**config.mk**
```make
export PLATFORM = asap7
export DESIGN_NAME = readout_arbiter_flat
export DESIGN_NICKNAME = d
export VERILOG_FILES = /design/src/rtl/readout_arbiter_pkg.sv /design/src/rtl/readout_arbiter_if.sv /design/src/rtl/readout_serializer.sv /design/src/rtl/readout_arbiter.sv /design/src/flat_wrapper.sv
export SDC_FILE = /design/constraint.sdc
export NUM_CORES = 1
export LEC_CHECK = 0
export BUFFER_PORTS_ARGS = -buffer_cell BUFx2_ASAP7_75t_R
export CAP_MARGIN = 20
export CORE_MARGIN = 0.75
export CORE_UTILIZATION = 49
export CORNER = BC
export CTS_BUF_LIST = BUFx4_ASAP7_75t_R
export DETAILED_ROUTE_END_ITERATION = 7
export GPL_ROUTABILITY_DRIVEN = 0
export PLACE_DENSITY = 0.75
export SETUP_SLACK_MARGIN = 40.0
export SLEW_MARGIN = 5
export SYNTH_ARGS = -nofsm -noshare
export SYNTH_HDL_FRONTEND = slang
export SYNTH_SLANG_ARGS = --single-unit
```
**constraint.sdc**
```tcl
# times in ps, capacitances in fF
create_clock -name clk -period 240 [get_ports clk]
set_input_delay 0 -clock clk [delete_from_list [all_inputs] [get_ports clk]]
set_output_delay 0 -clock clk [all_outputs]
set_load 0.5 [all_outputs]
```
**src/rtl/readout_arbiter_pkg.sv**
```systemverilog
// Shared readout definitions: serializer state encoding, source IDs, default header bytes.
// Latency: n/a (types and constants only).
// Backpressure: n/a.
package astropix_readout_pkg;

   // Frame phases. TRL exists only in builds that define READOUT_TRAILER_EN.
   typedef enum logic [1:0] {
      ST_IDLE = 2'd0,
      ST_HDR  = 2'd1,
      ST_DATA = 2'd2,
      ST_TRL  = 2'd3
   } state_t;

   localparam logic SRC_SPI = 1'b0;
   localparam logic SRC_SR  = 1'b1;

   localparam logic [7:0] HDR_SPI_DEF = 8'hA1;
   localparam logic [7:0] HDR_SR_DEF  = 8'hA2;

   // grant bit 0 = SPI, bit 1 = SR
   function automatic logic [1:0] src_onehot(input logic src);
      return (src == SRC_SR) ? 2'b10 : 2'b01;
   endfunction

endpackage

```
**src/rtl/readout_arbiter_if.sv**
```systemverilog
// Readout arbiter bus: two FWFT FIFO read ports, FTDI TX byte handshake, status.
// Latency: n/a (wiring only).
// Backpressure: tx_valid/tx_ready on the byte side; rd_en pops on the FIFO side.
// master = arbiter side, slave = FIFO/FTDI environment side.
interface readout_arbiter_if #(
   parameter int DATA_W = 64
);
   logic              arb_en;
   logic [DATA_W-1:0] spi_fifo_dout;
   logic              spi_fifo_empty;
   logic              spi_fifo_rd_en;
   logic [DATA_W-1:0] sr_fifo_dout;
   logic              sr_fifo_empty;
   logic              sr_fifo_rd_en;
   logic [7:0]        tx_data;
   logic              tx_valid;
   logic              tx_ready;
   logic [1:0]        grant;
   logic              busy;

   modport master (
      input  arb_en, spi_fifo_dout, spi_fifo_empty, sr_fifo_dout, sr_fifo_empty, tx_ready,
      output spi_fifo_rd_en, sr_fifo_rd_en, tx_data, tx_valid, grant, busy
   );

   modport slave (
      output arb_en, spi_fifo_dout, spi_fifo_empty, sr_fifo_dout, sr_fifo_empty, tx_ready,
      input  spi_fifo_rd_en, sr_fifo_rd_en, tx_data, tx_valid, grant, busy
   );

endinterface

```
**src/rtl/readout_serializer.sv**
```systemverilog
// Serializes one latched word into header + DATA_W/8 bytes MSB first (+ XOR trailer with READOUT_TRAILER_EN).
// Latency: header valid the cycle after i_load; 1+BYTES (2+BYTES with trailer) cycles per frame at full rate.
// Backpressure: each byte held stable on o_tx_valid until i_tx_ready; nothing dropped.
// Ports: clk/res_n; i_load/i_word/i_hdr start a frame (only honoured in IDLE);
//        o_tx_data/o_tx_valid/i_tx_ready byte handshake; o_busy = frame active; o_done = last byte accepted.
module readout_serializer
   import astropix_readout_pkg::*;
#(
   parameter int DATA_W = 64
) (
   input  logic              clk,
   input  logic              res_n,
   input  logic              i_load,
   input  logic [DATA_W-1:0] i_word,
   input  logic [7:0]        i_hdr,
   input  logic              i_tx_ready,
   output logic [7:0]        o_tx_data,
   output logic              o_tx_valid,
   output logic              o_busy,
   output logic              o_done
);

   localparam int BYTES = DATA_W / 8;
   localparam int IDX_W = (BYTES > 1) ? $clog2(BYTES) : 1;

   state_t            r_state;
   state_t            w_state_nxt;
   logic [DATA_W-1:0] r_shift;
   logic [7:0]        r_hdr;
   logic [IDX_W-1:0]  r_idx;
   logic              w_last;
`ifdef READOUT_TRAILER_EN
   logic [7:0]        r_xor;
`endif

   assign w_last = (r_idx == IDX_W'(BYTES - 1));
   assign o_busy = (r_state != ST_IDLE);

   always_ff @(posedge clk) begin
      if (!res_n) begin
         r_state <= ST_IDLE;
         r_shift <= '0;
         r_hdr   <= '0;
         r_idx   <= '0;
`ifdef READOUT_TRAILER_EN
         r_xor   <= '0;
`endif
      end else begin
         r_state <= w_state_nxt;
         if (i_load && (r_state == ST_IDLE)) begin
            r_shift <= i_word;
            r_hdr   <= i_hdr;
            r_idx   <= '0;
`ifdef READOUT_TRAILER_EN
            r_xor   <= i_hdr;
`endif
         end else if ((r_state == ST_DATA) && i_tx_ready) begin
            // Current byte always sits in the top lane; shift the next one up on accept.
            r_shift <= {r_shift[DATA_W-9:0], 8'h00};
            r_idx   <= r_idx + 1'b1;
`ifdef READOUT_TRAILER_EN
            r_xor   <= r_xor ^ r_shift[DATA_W-1 -: 8];
`endif
         end
      end
   end

   always_comb begin
      w_state_nxt = r_state;
      o_tx_valid  = 1'b0;
      o_tx_data   = 8'h00;
      o_done      = 1'b0;
      case (r_state)
         ST_IDLE: begin
            if (i_load) w_state_nxt = ST_HDR;
         end
         ST_HDR: begin
            o_tx_valid = 1'b1;
            o_tx_data  = r_hdr;
            if (i_tx_ready) w_state_nxt = ST_DATA;
         end
         ST_DATA: begin
            o_tx_valid = 1'b1;
            o_tx_data  = r_shift[DATA_W-1 -: 8];
            if (i_tx_ready && w_last) begin
`ifdef READOUT_TRAILER_EN
               w_state_nxt = ST_TRL;
`else
               w_state_nxt = ST_IDLE;
               o_done      = 1'b1;
`endif
            end
         end
`ifdef READOUT_TRAILER_EN
         ST_TRL: begin
            o_tx_valid = 1'b1;
            o_tx_data  = r_xor;
            if (i_tx_ready) begin
               w_state_nxt = ST_IDLE;
               o_done      = 1'b1;
            end
         end
`endif
         default: w_state_nxt = ST_IDLE;
      endcase
   end

endmodule

```
**src/rtl/readout_arbiter.sv**
```systemverilog
// Round-robin (burst-limited) arbiter popping SPI/SR FWFT FIFOs into framed FTDI byte stream.
// Latency: pop decided combinationally in IDLE, header the next cycle; one IDLE cycle between frames.
// Backpressure: tx_ready stalls the running frame in place; frames never interleave; arb_en only gates new frames.
// Ports: clk, res_n (sync, active low); bus (readout_arbiter_if.master): arb_en, SPI/SR FIFO
//        dout/empty/rd_en, tx_data/tx_valid/tx_ready, grant (one-hot [0]=SPI [1]=SR), busy.
// Build option: READOUT_TRAILER_EN adds an XOR trailer byte per frame (handled in readout_serializer).
module readout_arbiter
   import astropix_readout_pkg::*;
#(
   parameter int         DATA_W    = 64,
   parameter int         BURST_LEN = 4,
   parameter logic [7:0] HDR_SPI   = HDR_SPI_DEF,
   parameter logic [7:0] HDR_SR    = HDR_SR_DEF
) (
   input  logic               clk,
   input  logic               res_n,
   readout_arbiter_if.master  bus
);

   localparam int CNT_W = $clog2(BURST_LEN + 1);

   logic              r_ptr;      // last granted source
   logic [CNT_W-1:0]  r_burst;    // consecutive frames from r_ptr, saturating
   logic [1:0]        r_grant;
   logic              w_spi_av;
   logic              w_sr_av;
   logic              w_sel;
   logic              w_start;
   logic              w_ser_busy;
   logic              w_ser_done;
   logic [DATA_W-1:0] w_word;
   logic [7:0]        w_hdr;

   assign w_spi_av = !bus.spi_fifo_empty;
   assign w_sr_av  = !bus.sr_fifo_empty;

   always_comb begin
      w_sel = r_ptr;
      if (w_spi_av && w_sr_av) begin
         // Hand over only once the owner has used up its burst while the other side waits.
         w_sel = (r_burst == CNT_W'(BURST_LEN)) ? ~r_ptr : r_ptr;
      end else if (w_sr_av) begin
         w_sel = SRC_SR;
      end else begin
         w_sel = SRC_SPI;
      end
   end

   assign w_start = res_n && bus.arb_en && !w_ser_busy && (w_spi_av || w_sr_av);

   assign bus.spi_fifo_rd_en = w_start && (w_sel == SRC_SPI);
   assign bus.sr_fifo_rd_en  = w_start && (w_sel == SRC_SR);

   assign w_word = (w_sel == SRC_SR) ? bus.sr_fifo_dout : bus.spi_fifo_dout;
   assign w_hdr  = (w_sel == SRC_SR) ? HDR_SR : HDR_SPI;

   always_ff @(posedge clk) begin
      if (!res_n) begin
         r_ptr   <= SRC_SPI;
         r_burst <= '0;
         r_grant <= 2'b00;
      end else if (w_start) begin
         r_ptr   <= w_sel;
         r_grant <= src_onehot(w_sel);
         if (w_sel != r_ptr)
            r_burst <= CNT_W'(1);
         else if (r_burst != CNT_W'(BURST_LEN))
            r_burst <= r_burst + 1'b1;
      end else if (w_ser_done) begin
         r_grant <= 2'b00;
      end
   end

   readout_serializer #(
      .DATA_W (DATA_W)
   ) u_ser (
      .clk        (clk),
      .res_n      (res_n),
      .i_load     (w_start),
      .i_word     (w_word),
      .i_hdr      (w_hdr),
      .i_tx_ready (bus.tx_ready),
      .o_tx_data  (bus.tx_data),
      .o_tx_valid (bus.tx_valid),
      .o_busy     (w_ser_busy),
      .o_done     (w_ser_done)
   );

   assign bus.grant = r_grant;
   assign bus.busy  = w_ser_busy;

endmodule

```
**src/flat_wrapper.sv**
```systemverilog
// flat-port wrapper written by rule: the top's interface ports become plain ports
module readout_arbiter_flat import astropix_readout_pkg::*;
#(
   parameter int         DATA_W    = 64,
   parameter int         BURST_LEN = 4,
   parameter logic [7:0] HDR_SPI   = HDR_SPI_DEF,
   parameter logic [7:0] HDR_SR    = HDR_SR_DEF
)
  (clk, res_n, bus_arb_en, bus_spi_fifo_dout, bus_spi_fifo_empty, bus_sr_fifo_dout, bus_sr_fifo_empty, bus_tx_ready, bus_spi_fifo_rd_en, bus_sr_fifo_rd_en, bus_tx_data, bus_tx_valid, bus_grant, bus_busy);
  readout_arbiter_if #(.DATA_W(DATA_W)) bus_i ();
  input  logic clk;
  input  logic res_n;
  input wire logic [$bits(bus_i.arb_en)-1:0] bus_arb_en;
  input wire logic [$bits(bus_i.spi_fifo_dout)-1:0] bus_spi_fifo_dout;
  input wire logic [$bits(bus_i.spi_fifo_empty)-1:0] bus_spi_fifo_empty;
  input wire logic [$bits(bus_i.sr_fifo_dout)-1:0] bus_sr_fifo_dout;
  input wire logic [$bits(bus_i.sr_fifo_empty)-1:0] bus_sr_fifo_empty;
  input wire logic [$bits(bus_i.tx_ready)-1:0] bus_tx_ready;
  output wire logic [$bits(bus_i.spi_fifo_rd_en)-1:0] bus_spi_fifo_rd_en;
  output wire logic [$bits(bus_i.sr_fifo_rd_en)-1:0] bus_sr_fifo_rd_en;
  output wire logic [$bits(bus_i.tx_data)-1:0] bus_tx_data;
  output wire logic [$bits(bus_i.tx_valid)-1:0] bus_tx_valid;
  output wire logic [$bits(bus_i.grant)-1:0] bus_grant;
  output wire logic [$bits(bus_i.busy)-1:0] bus_busy;
  assign bus_i.arb_en = bus_arb_en;
  assign bus_i.spi_fifo_dout = bus_spi_fifo_dout;
  assign bus_i.spi_fifo_empty = bus_spi_fifo_empty;
  assign bus_i.sr_fifo_dout = bus_sr_fifo_dout;
  assign bus_i.sr_fifo_empty = bus_sr_fifo_empty;
  assign bus_i.tx_ready = bus_tx_ready;
  assign bus_spi_fifo_rd_en = bus_i.spi_fifo_rd_en;
  assign bus_sr_fifo_rd_en = bus_i.sr_fifo_rd_en;
  assign bus_tx_data = bus_i.tx_data;
  assign bus_tx_valid = bus_i.tx_valid;
  assign bus_grant = bus_i.grant;
  assign bus_busy = bus_i.busy;
  readout_arbiter #(.DATA_W(DATA_W), .BURST_LEN(BURST_LEN), .HDR_SPI(HDR_SPI), .HDR_SR(HDR_SR)) u_core (.clk(clk), .res_n(res_n), .bus(bus_i));
endmodule
```
==> metrics, run 1 <==
outcome=finished clean; PortBufs=147; Synth area leaders=DFFHQNx1_ASAP7_75t_R 35%, AOI221x1_ASAP7_75t_R 18%, OA21x2_ASAP7_75t_R 9.3%, AO21x1_ASAP7_75t_R 8.2%, AND2x2_ASAP7_75t_R 7.7%; setup TNS after final layout=0 ps; most area-hungry cell type in the Yosys netlist=DFFHQNx1_ASAP7_75t_R; Arr. time, crit path=240 ps; most common cell after layout, fill and taps aside=BUFx2_ASAP7_75t_R; DR vias=6445; CTS buffer count=9; post-DR vias/cell=6.66; area share of the leading cell type in the synthesized netlist=35.1%; Row Count=42; setup repair after global routing missed its margin=true; Non-Filler Cell Area, Final=99.4 um^2; Antenna Cells=0; first-pass GRT wire length=2540 um; WS Path Type=flip-flop to flip-flop; number of distinct standard cells referenced by the synthesized netlist=34; floorplan core area=129 um^2; aggregate global-route resource usage=11.9%; Required @ worst endpoint=280 ps; post-detailed-route DRC marker count=0; clock tree from TritonCTS=built; Hold Vio Cnt, Final=0; WL per Instance=1.98 um; Initial Util=49.5%; layout overhead on the synthesized area=55.5%; Die Outline Area=167 um^2; layout filler cell count=539; clk_skew=3.12 ps; number of nets in the layout=1013; CTS H-Tree Depth=3; Syn Nets=577; CP Launch Type=flip-flop; buffer levels on the longest clock path=2; dpl cell area=74.6 um^2; number of standard cells after synthesis=443; remaining global-route overflow=0; worst hold-check path type=input pin to flip-flop; pin count of the biggest net entering global routing=49; period utilization=83.3%; flip-flop and latch area=22.5 um^2; die extent in y=12.9 um; fmax=5.00 GHz; CP Max Fanout=48; count of boundary I/O pins=148; First DRT Iteration DRCs=128; VDD IR max=0.00487 V; Chip Width=12.9 um; Power Dens Cells=12800 nW/um^2; insertion delay to the later sink of the worst-skew pair=49 ps; #FFs+latches synth=77; setup-violating endpoint count in the final report=0; Root Buffer Master=BUFx4_ASAP7_75t_R; fraction of final layout cells with drive strength greater than 1=70.8%; TritonCTS Sinks=77; average cell area after synthesis=0.144 um^2; total routed wirelength=1920 um; total of max-cap violations=0; most frequent cells in the layout=434 x BUFx2_ASAP7_75t_R, 73 x DFFHQNx1_ASAP7_75t_R, 60 x AO21x1_ASAP7_75t_R; reported leakage power=59.1 nW; tightest slew margin relative to the limit=70.0%; transition time of the tightest slew-check pin=96.0 ps; area taken by multi-input logic gates=37.0 um^2; Crit. End Element=flip-flop; sequential share of the synthesized area=35.1%; Pins Over Slew Limit=0; Antenna Violating Nets Remaining=0; first drt pass iteration count=4; time the worst path needs with I/O delays and setup=200 ps; number of warnings issued by yosys=1; CTS clk-pin slew, worst paths=20 ps; estimated wirelength of the detail-placed design=1040 um; vias in the first global route=5604; Post-Syn Area=63.9 um^2
where the power goes:
part | internal, mW | switching (mW)
clock | 0.123 | 0.170
sequential | 0.545 | 0.0375
combinational | 0.236 | 0.160
metal layers:
| metal | up-vias | wire [um] | GRT usage (%) |
|---|---|---|---|
| M7 | - | 0 | 0 |
| M6 | 0 | 0 | 0 |
| M5 | 0 | 79 | 3.95 |
| M4 | 97 | 156 | 3.60 |
| M3 | 421 | 1060 | 25.0 |
| M2 | 3414 | 626 | 25.3 |
| M1 | 2513 | - | - |
per-stage QoR:
stage / instances / utilization (%) / hold slack, ps / power [mW] / worst slack [ps]
floorplan: 443 / - / -0.538 / 0.805 / 49.8
global placement: 645 / 57.7 / 18.0 / 0.867 / 35.5
detailed placement: 645 / 57.7 / 18.0 / 0.870 / 33.0
CTS: 805 / 67.4 / -32.5 / 1.20 / 41.2
global route: 967 / 76.9 / 0.198 / 1.30 / 34.8
finish: 967 / 76.9 / 1.52 / 1.27 / 40.0
repair_timing:
item,4_1_cts,5_1_grt
resized for setup,11,14
setup endpoints to repair,41,66
gates cloned,1,0
hold buffers,135,153
pin swaps,2,5
setup buffers,9,9
hold endpoints to repair,71,64
logic make-up (layout without fill, tap and decap cells):
group / count (synthesis) / count (layout) / synth area share (%)
flip-flops: 77 / 77 / 35.1
AND/OR/NAND/NOR: 99 / 99 / 14.1
buffers and inverters: 58 / 498 / 7.23
AO/OA/AOI/OAI: 206 / 206 / 42.8
XOR/XNOR: 3 / 3 / 0.753
worst paths after layout:
check                          startpoint                        to  slack, ps  cells past startpoint
setup reg to reg  u_core.u_ser.r_state[1]   u_core.u_ser.r_shift[9]         40                      6
hold reg to reg     u_core.u_ser.r_hdr[0]     u_core.u_ser.r_hdr[0]         41                      1
setup / recovery  u_core.u_ser.r_state[1]   u_core.u_ser.r_shift[9]         40                      6
hold / removal       bus_sr_fifo_dout[43]  u_core.u_ser.r_shift[43]          2                      5
critical path, cell delays in order, from the launching register on:
cell and delay [ps]:
DFFHQNx2_ASAP7_75t_R 51, INVx1_ASAP7_75t_R 18, AND3x2_ASAP7_75t_R 31, NOR2x2_ASAP7_75t_R 14
BUFx12f_ASAP7_75t_R 18, AOI221x1_ASAP7_75t_R 19, OA21x2_ASAP7_75t_R 18
sequential cells by signal, summed over array words and instances (netlist names):
register,cells
u_core.u_ser.r_shift,64
u_core.r_burst,3
u_core.u_ser.r_hdr,3
u_core.u_ser.r_idx,3
u_core.bus.grant,2
u_core.u_ser.r_state,2
final cells by class:
| type | instances | area share [%] |
|---|---|---|
| sequential | 77 | 22.6 |
| clock inverter | 3 | 0.176 |
| tap | 84 | 2.46 |
| multi-input combinational | 308 | 37.3 |
| clock buffer | 12 | 1.23 |
| timing repair buffer | 467 | 35.4 |
| inverter | 16 | 0.777 |
cell usage after synthesis:
master / n
DFFHQNx1_ASAP7_75t_R: 77
AO21x1_ASAP7_75t_R: 60
OA21x2_ASAP7_75t_R: 58
AND2x2_ASAP7_75t_R: 56
AOI221x1_ASAP7_75t_R: 55
BUFx2_ASAP7_75t_R: 21
INVx1_ASAP7_75t_R: 15
NOR2x1_ASAP7_75t_R: 12
AOI21x1_ASAP7_75t_R: 11
BUFx3_ASAP7_75t_R: 11
NAND2x1_ASAP7_75t_R: 10
BUFx6f_ASAP7_75t_R: 8
OA221x2_ASAP7_75t_R: 7
AND3x1_ASAP7_75t_R: 5
OAI21x1_ASAP7_75t_R: 5
OAI22x1_ASAP7_75t_R: 4
OR3x1_ASAP7_75t_R: 4
OR4x1_ASAP7_75t_R: 3
XNOR2x2_ASAP7_75t_R: 3
AND4x1_ASAP7_75t_R: 2
BUFx4f_ASAP7_75t_R: 2
OA211x2_ASAP7_75t_R: 2
AND2x4_ASAP7_75t_R: 1
AND3x2_ASAP7_75t_R: 1
AND5x1_ASAP7_75t_R: 1
AO211x2_ASAP7_75t_R: 1
AO221x1_ASAP7_75t_R: 1
AO32x1_ASAP7_75t_R: 1
AOI211x1_ASAP7_75t_R: 1
INVx3_ASAP7_75t_R: 1
NAND2x2_ASAP7_75t_R: 1
NOR2x2_ASAP7_75t_R: 1
OR2x2_ASAP7_75t_R: 1
OR5x1_ASAP7_75t_R: 1
No activity file was read; power rests on OpenSTA's default activity.
==> run 2, diff against run 1 <==
--- a/config.mk
+++ b/config.mk
@@ -13,7 +13,7 @@
 export CTS_BUF_LIST = BUFx4_ASAP7_75t_R
 export DETAILED_ROUTE_END_ITERATION = 7
 export GPL_ROUTABILITY_DRIVEN = 0
-export PLACE_DENSITY = 0.75
+export PLACE_DENSITY = 0.78
 export SETUP_SLACK_MARGIN = 40.0
 export SLEW_MARGIN = 5
 export SYNTH_ARGS = -nofsm -noshare
==> constraint.sdc (replaced) <==
# times in ps, capacitances in fF
create_clock -name clk -period 170 [get_ports clk]
set_input_delay 0 -clock clk [delete_from_list [all_inputs] [get_ports clk]]
set_output_delay 0 -clock clk [all_outputs]
set_load 0.5 [all_outputs]
==> run 2 against run 1 <==
The flow now finishes with violations (setup timing). Register-to-register slack got worse by 71 ps. Worst setup slack got worse by 71 ps. Die area is the same. Highest routed layer unchanged. Critical endpoint is now u_core.u_ser.r_shift[47]. Largest cell class is now buffers. Critical path type unchanged.
==> metrics, run 2 (synthesized netlist as in run 1, its figures left out) <==
insertion delay to the later sink of the worst-skew pair=49 ps (about the same); WS Path Type=flip-flop to flip-flop (unchanged); WL per Instance=2.31 um (was 1.98 um); first drt pass iteration count=4 (unchanged); area taken by multi-input logic gates=38.1 um^2 (was 37.0 um^2); clk_skew=3.62 ps (was 3.12 ps); length of routed wiring on M2=692 um (was 626 um); die extent in y=12.9 um (unchanged); cell class contributing the biggest share of worst-path delay=buffers and inverters (was flip-flops); Max stage delay on crit path=43 ps (was 51 ps); final setup slack of the worst path=-30.8 ps (was 40.0 ps); Arr. time, crit path=241 ps (was 240 ps); CTS H-Tree Depth=3 (unchanged); Die Outline Area=167 um^2 (unchanged); transition time of the tightest slew-check pin=53.4 ps (was 96.0 ps); Row Count=42 (unchanged); CTS clk-pin slew, worst paths=20 ps (about the same); clock tree from TritonCTS=built (unchanged); cell with the largest stage delay on the worst path=DFFHQNx1_ASAP7_75t_R (was DFFHQNx2_ASAP7_75t_R); pin count of the biggest net entering global routing=33 (was 49); fmax=4.98 GHz (was 5.00 GHz); Power, Total=1.91 mW (was 1.27 mW); aggregate global-route resource usage=13.2% (was 11.9%); setup-violating endpoint count in the final report=85 (was 0); reported leakage power=72.0 nW (was 59.1 nW); Routed M3 length=1310 um (was 1060 um); fraction of final layout cells with drive strength greater than 1=72.8% (was 70.8%); layout overhead on the synthesized area=69.8% (was 55.5%); remaining global-route overflow=0 (unchanged); DR vias=7082 (was 6445); worst hold-check path type=input pin to flip-flop (unchanged); total routed wirelength=2350 um (was 1920 um); count of boundary I/O pins=148 (unchanged); layout filler cell count=417 (was 539); Root Buffer Master=BUFx4_ASAP7_75t_R (unchanged); period utilization=118% (was 83.3%); cell-by-cell listing of the critical path=BUFx3, OA211x2, AOI211x1, BUFx3, BUFx6f, BUFx6f, AO21x1, OA21x2 (was INVx1, AND3x2, NOR2x2, BUFx12f, AOI221x1, OA21x2); number of nets in the layout=1059 (was 1013); failing checks=setup timing; First DRT Iteration DRCs=130 (was 128); flip-flop and latch area=22.5 um^2 (about the same); Pins Over Slew Limit=0 (unchanged); CP Max Fanout=7 (was 48); number of flip-flops in the largest register=64 (unchanged); post-detailed-route DRC marker count=0 (unchanged); Antenna Cells=0 (unchanged); total of max-cap violations=0 (unchanged); final core occ=84.0% (was 76.9%); total buffers and inverters traversed by the critical path=4 (was 2); TritonCTS Sinks=77 (unchanged); vias in the first global route=5965 (was 5604); buffer levels on the longest clock path=2 (unchanged); Initial Util=49.5% (unchanged); Chip Width=12.9 um (unchanged); Routed M4 length=256 um (was 156 um); Crit. End Element=flip-flop (unchanged); Power Dens Cells=17600 nW/um^2 (was 12800 nW/um^2); first-pass GRT wire length=2800 um (was 2540 um); time the worst path needs with I/O delays and setup=201 ps (was 200 ps); CTS buffer count=9 (unchanged); post-DR vias/cell=6.98 (was 6.66); outcome=complete, but fails checks (was finished clean); Required @ worst endpoint=211 ps (was 280 ps); Hold Vio Cnt, Final=0 (unchanged); register bank with the most flops=u_core.u_ser.r_shift (unchanged); floorplan core area=129 um^2 (unchanged); most common cell after layout, fill and taps aside=BUFx2_ASAP7_75t_R (unchanged); estimated wirelength of the detail-placed design=1110 um (was 1040 um); VDD IR max=0.00720 V (was 0.00487 V); most frequent cells in the layout=416 x BUFx2_ASAP7_75t_R, 74 x DFFHQNx1_ASAP7_75t_R, 60 x AO21x1_ASAP7_75t_R (was 434 x BUFx2_ASAP7_75t_R, 73 x DFFHQNx1_ASAP7_75t_R, 60 x AO21x1_ASAP7_75t_R); tightest slew margin relative to the limit=83.3% (was 70.0%); CP Launch Type=flip-flop (unchanged); setup repair after global routing missed its margin=true (unchanged); PortBufs=147 (unchanged); Antenna Violating Nets Remaining=0 (unchanged)
## run 2: cell types whose count changed in the layout (fill, tap and decap cells not counted), moves of 2 or more
cell and delta:
NAND2x2_ASAP7_75t_R +4, AND2x4_ASAP7_75t_R +4, AND2x2_ASAP7_75t_R -4, BUFx2_ASAP7_75t_R -18, BUFx3_ASAP7_75t_R +13, BUFx12f_ASAP7_75t_R +10
INVx4_ASAP7_75t_R +4, BUFx6f_ASAP7_75t_R +35, NAND2x1_ASAP7_75t_R -3, INVx1_ASAP7_75t_R -2
## run 2: layout make-up
type	instances	share of cell area, %
Tap cell	84	2.26
Multi-Input combinational cell	310	35.1
Clock buffer	10	0.940
Inverter	16	0.793
Clock inverter	6	0.376
Timing Repair Buffer	511	39.8
Sequential cell	77	20.7
## run 2: power breakdown
part | total [mW] | leakage (nW) | internal [mW] | switching (mW)
logic | 0.674 | 58.3 | 0.407 | 0.267
registers | 0.822 | 12.7 | 0.768 | 0.0532
clock network | 0.410 | 1.02 | 0.155 | 0.255
total | 1.91 | 72.0 | 1.33 | 0.576
## run 2: worst min-delay path, stage by stage
cell	delay (ps)
BUFx2_ASAP7_75t_R	10
BUFx2_ASAP7_75t_R	12
BUFx2_ASAP7_75t_R	12
AND2x4_ASAP7_75t_R	12
OA21x2_ASAP7_75t_R	16
## run 2: stage by stage
| stage | area [um^2] | hold slack (ps) | cells | TNS (ps) | worst slack, ps |
|---|---|---|---|---|---|
| finish | 109 | 1.73 | 1014 | -1694 | -30.8 |
| detailed placement | 77.5 | 19.6 | 668 | -999 | -18.4 |
| floorplan | 64.3 | -0.538 | 443 | -1016 | -16.7 |
| CTS | 95.3 | -27.0 | 860 | -860 | -21.4 |
| global route | 109 | -0.792 | 1014 | -2047 | -35.0 |
| global placement | 77.5 | 19.2 | 668 | -819 | -16.1 |
## run 2: timing repair
item	CTS	global route
setup endpoints to repair	88	89
gates cloned	11	7
pin swaps	27	36
setup buffers	21	10
resized for setup	77	33
hold endpoints to repair	71	65
hold buffers	144	137
## run 2: path summary, 6_finish.rpt
check,from,end,slack (ps),depth (start not counted)
worst max register to register,u_core.r_burst[2],u_core.u_ser.r_shift[47],-31,8
worst min register to register,u_core.u_ser.r_hdr[0],u_core.u_ser.r_hdr[0],40,1
worst max-delay path,u_core.r_burst[2],u_core.u_ser.r_shift[47],-31,8
worst min-delay path,bus_spi_fifo_dout[33],u_core.u_ser.r_shift[33],2,5
## run 2: routing by layer
| metal | share of wire (%) | track usage (%) | up-vias |
|---|---|---|---|
| M1 | - | - | 2608 |
| M2 | 29 | 26.7 | 3685 |
| M3 | 56 | 30.3 | 676 |
| M4 | 11 | 3.68 | 113 |
| M5 | 3.7 | 2.75 | 0 |
| M6 | 0 | 0 | 0 |
| M7 | 0 | 0 | - |
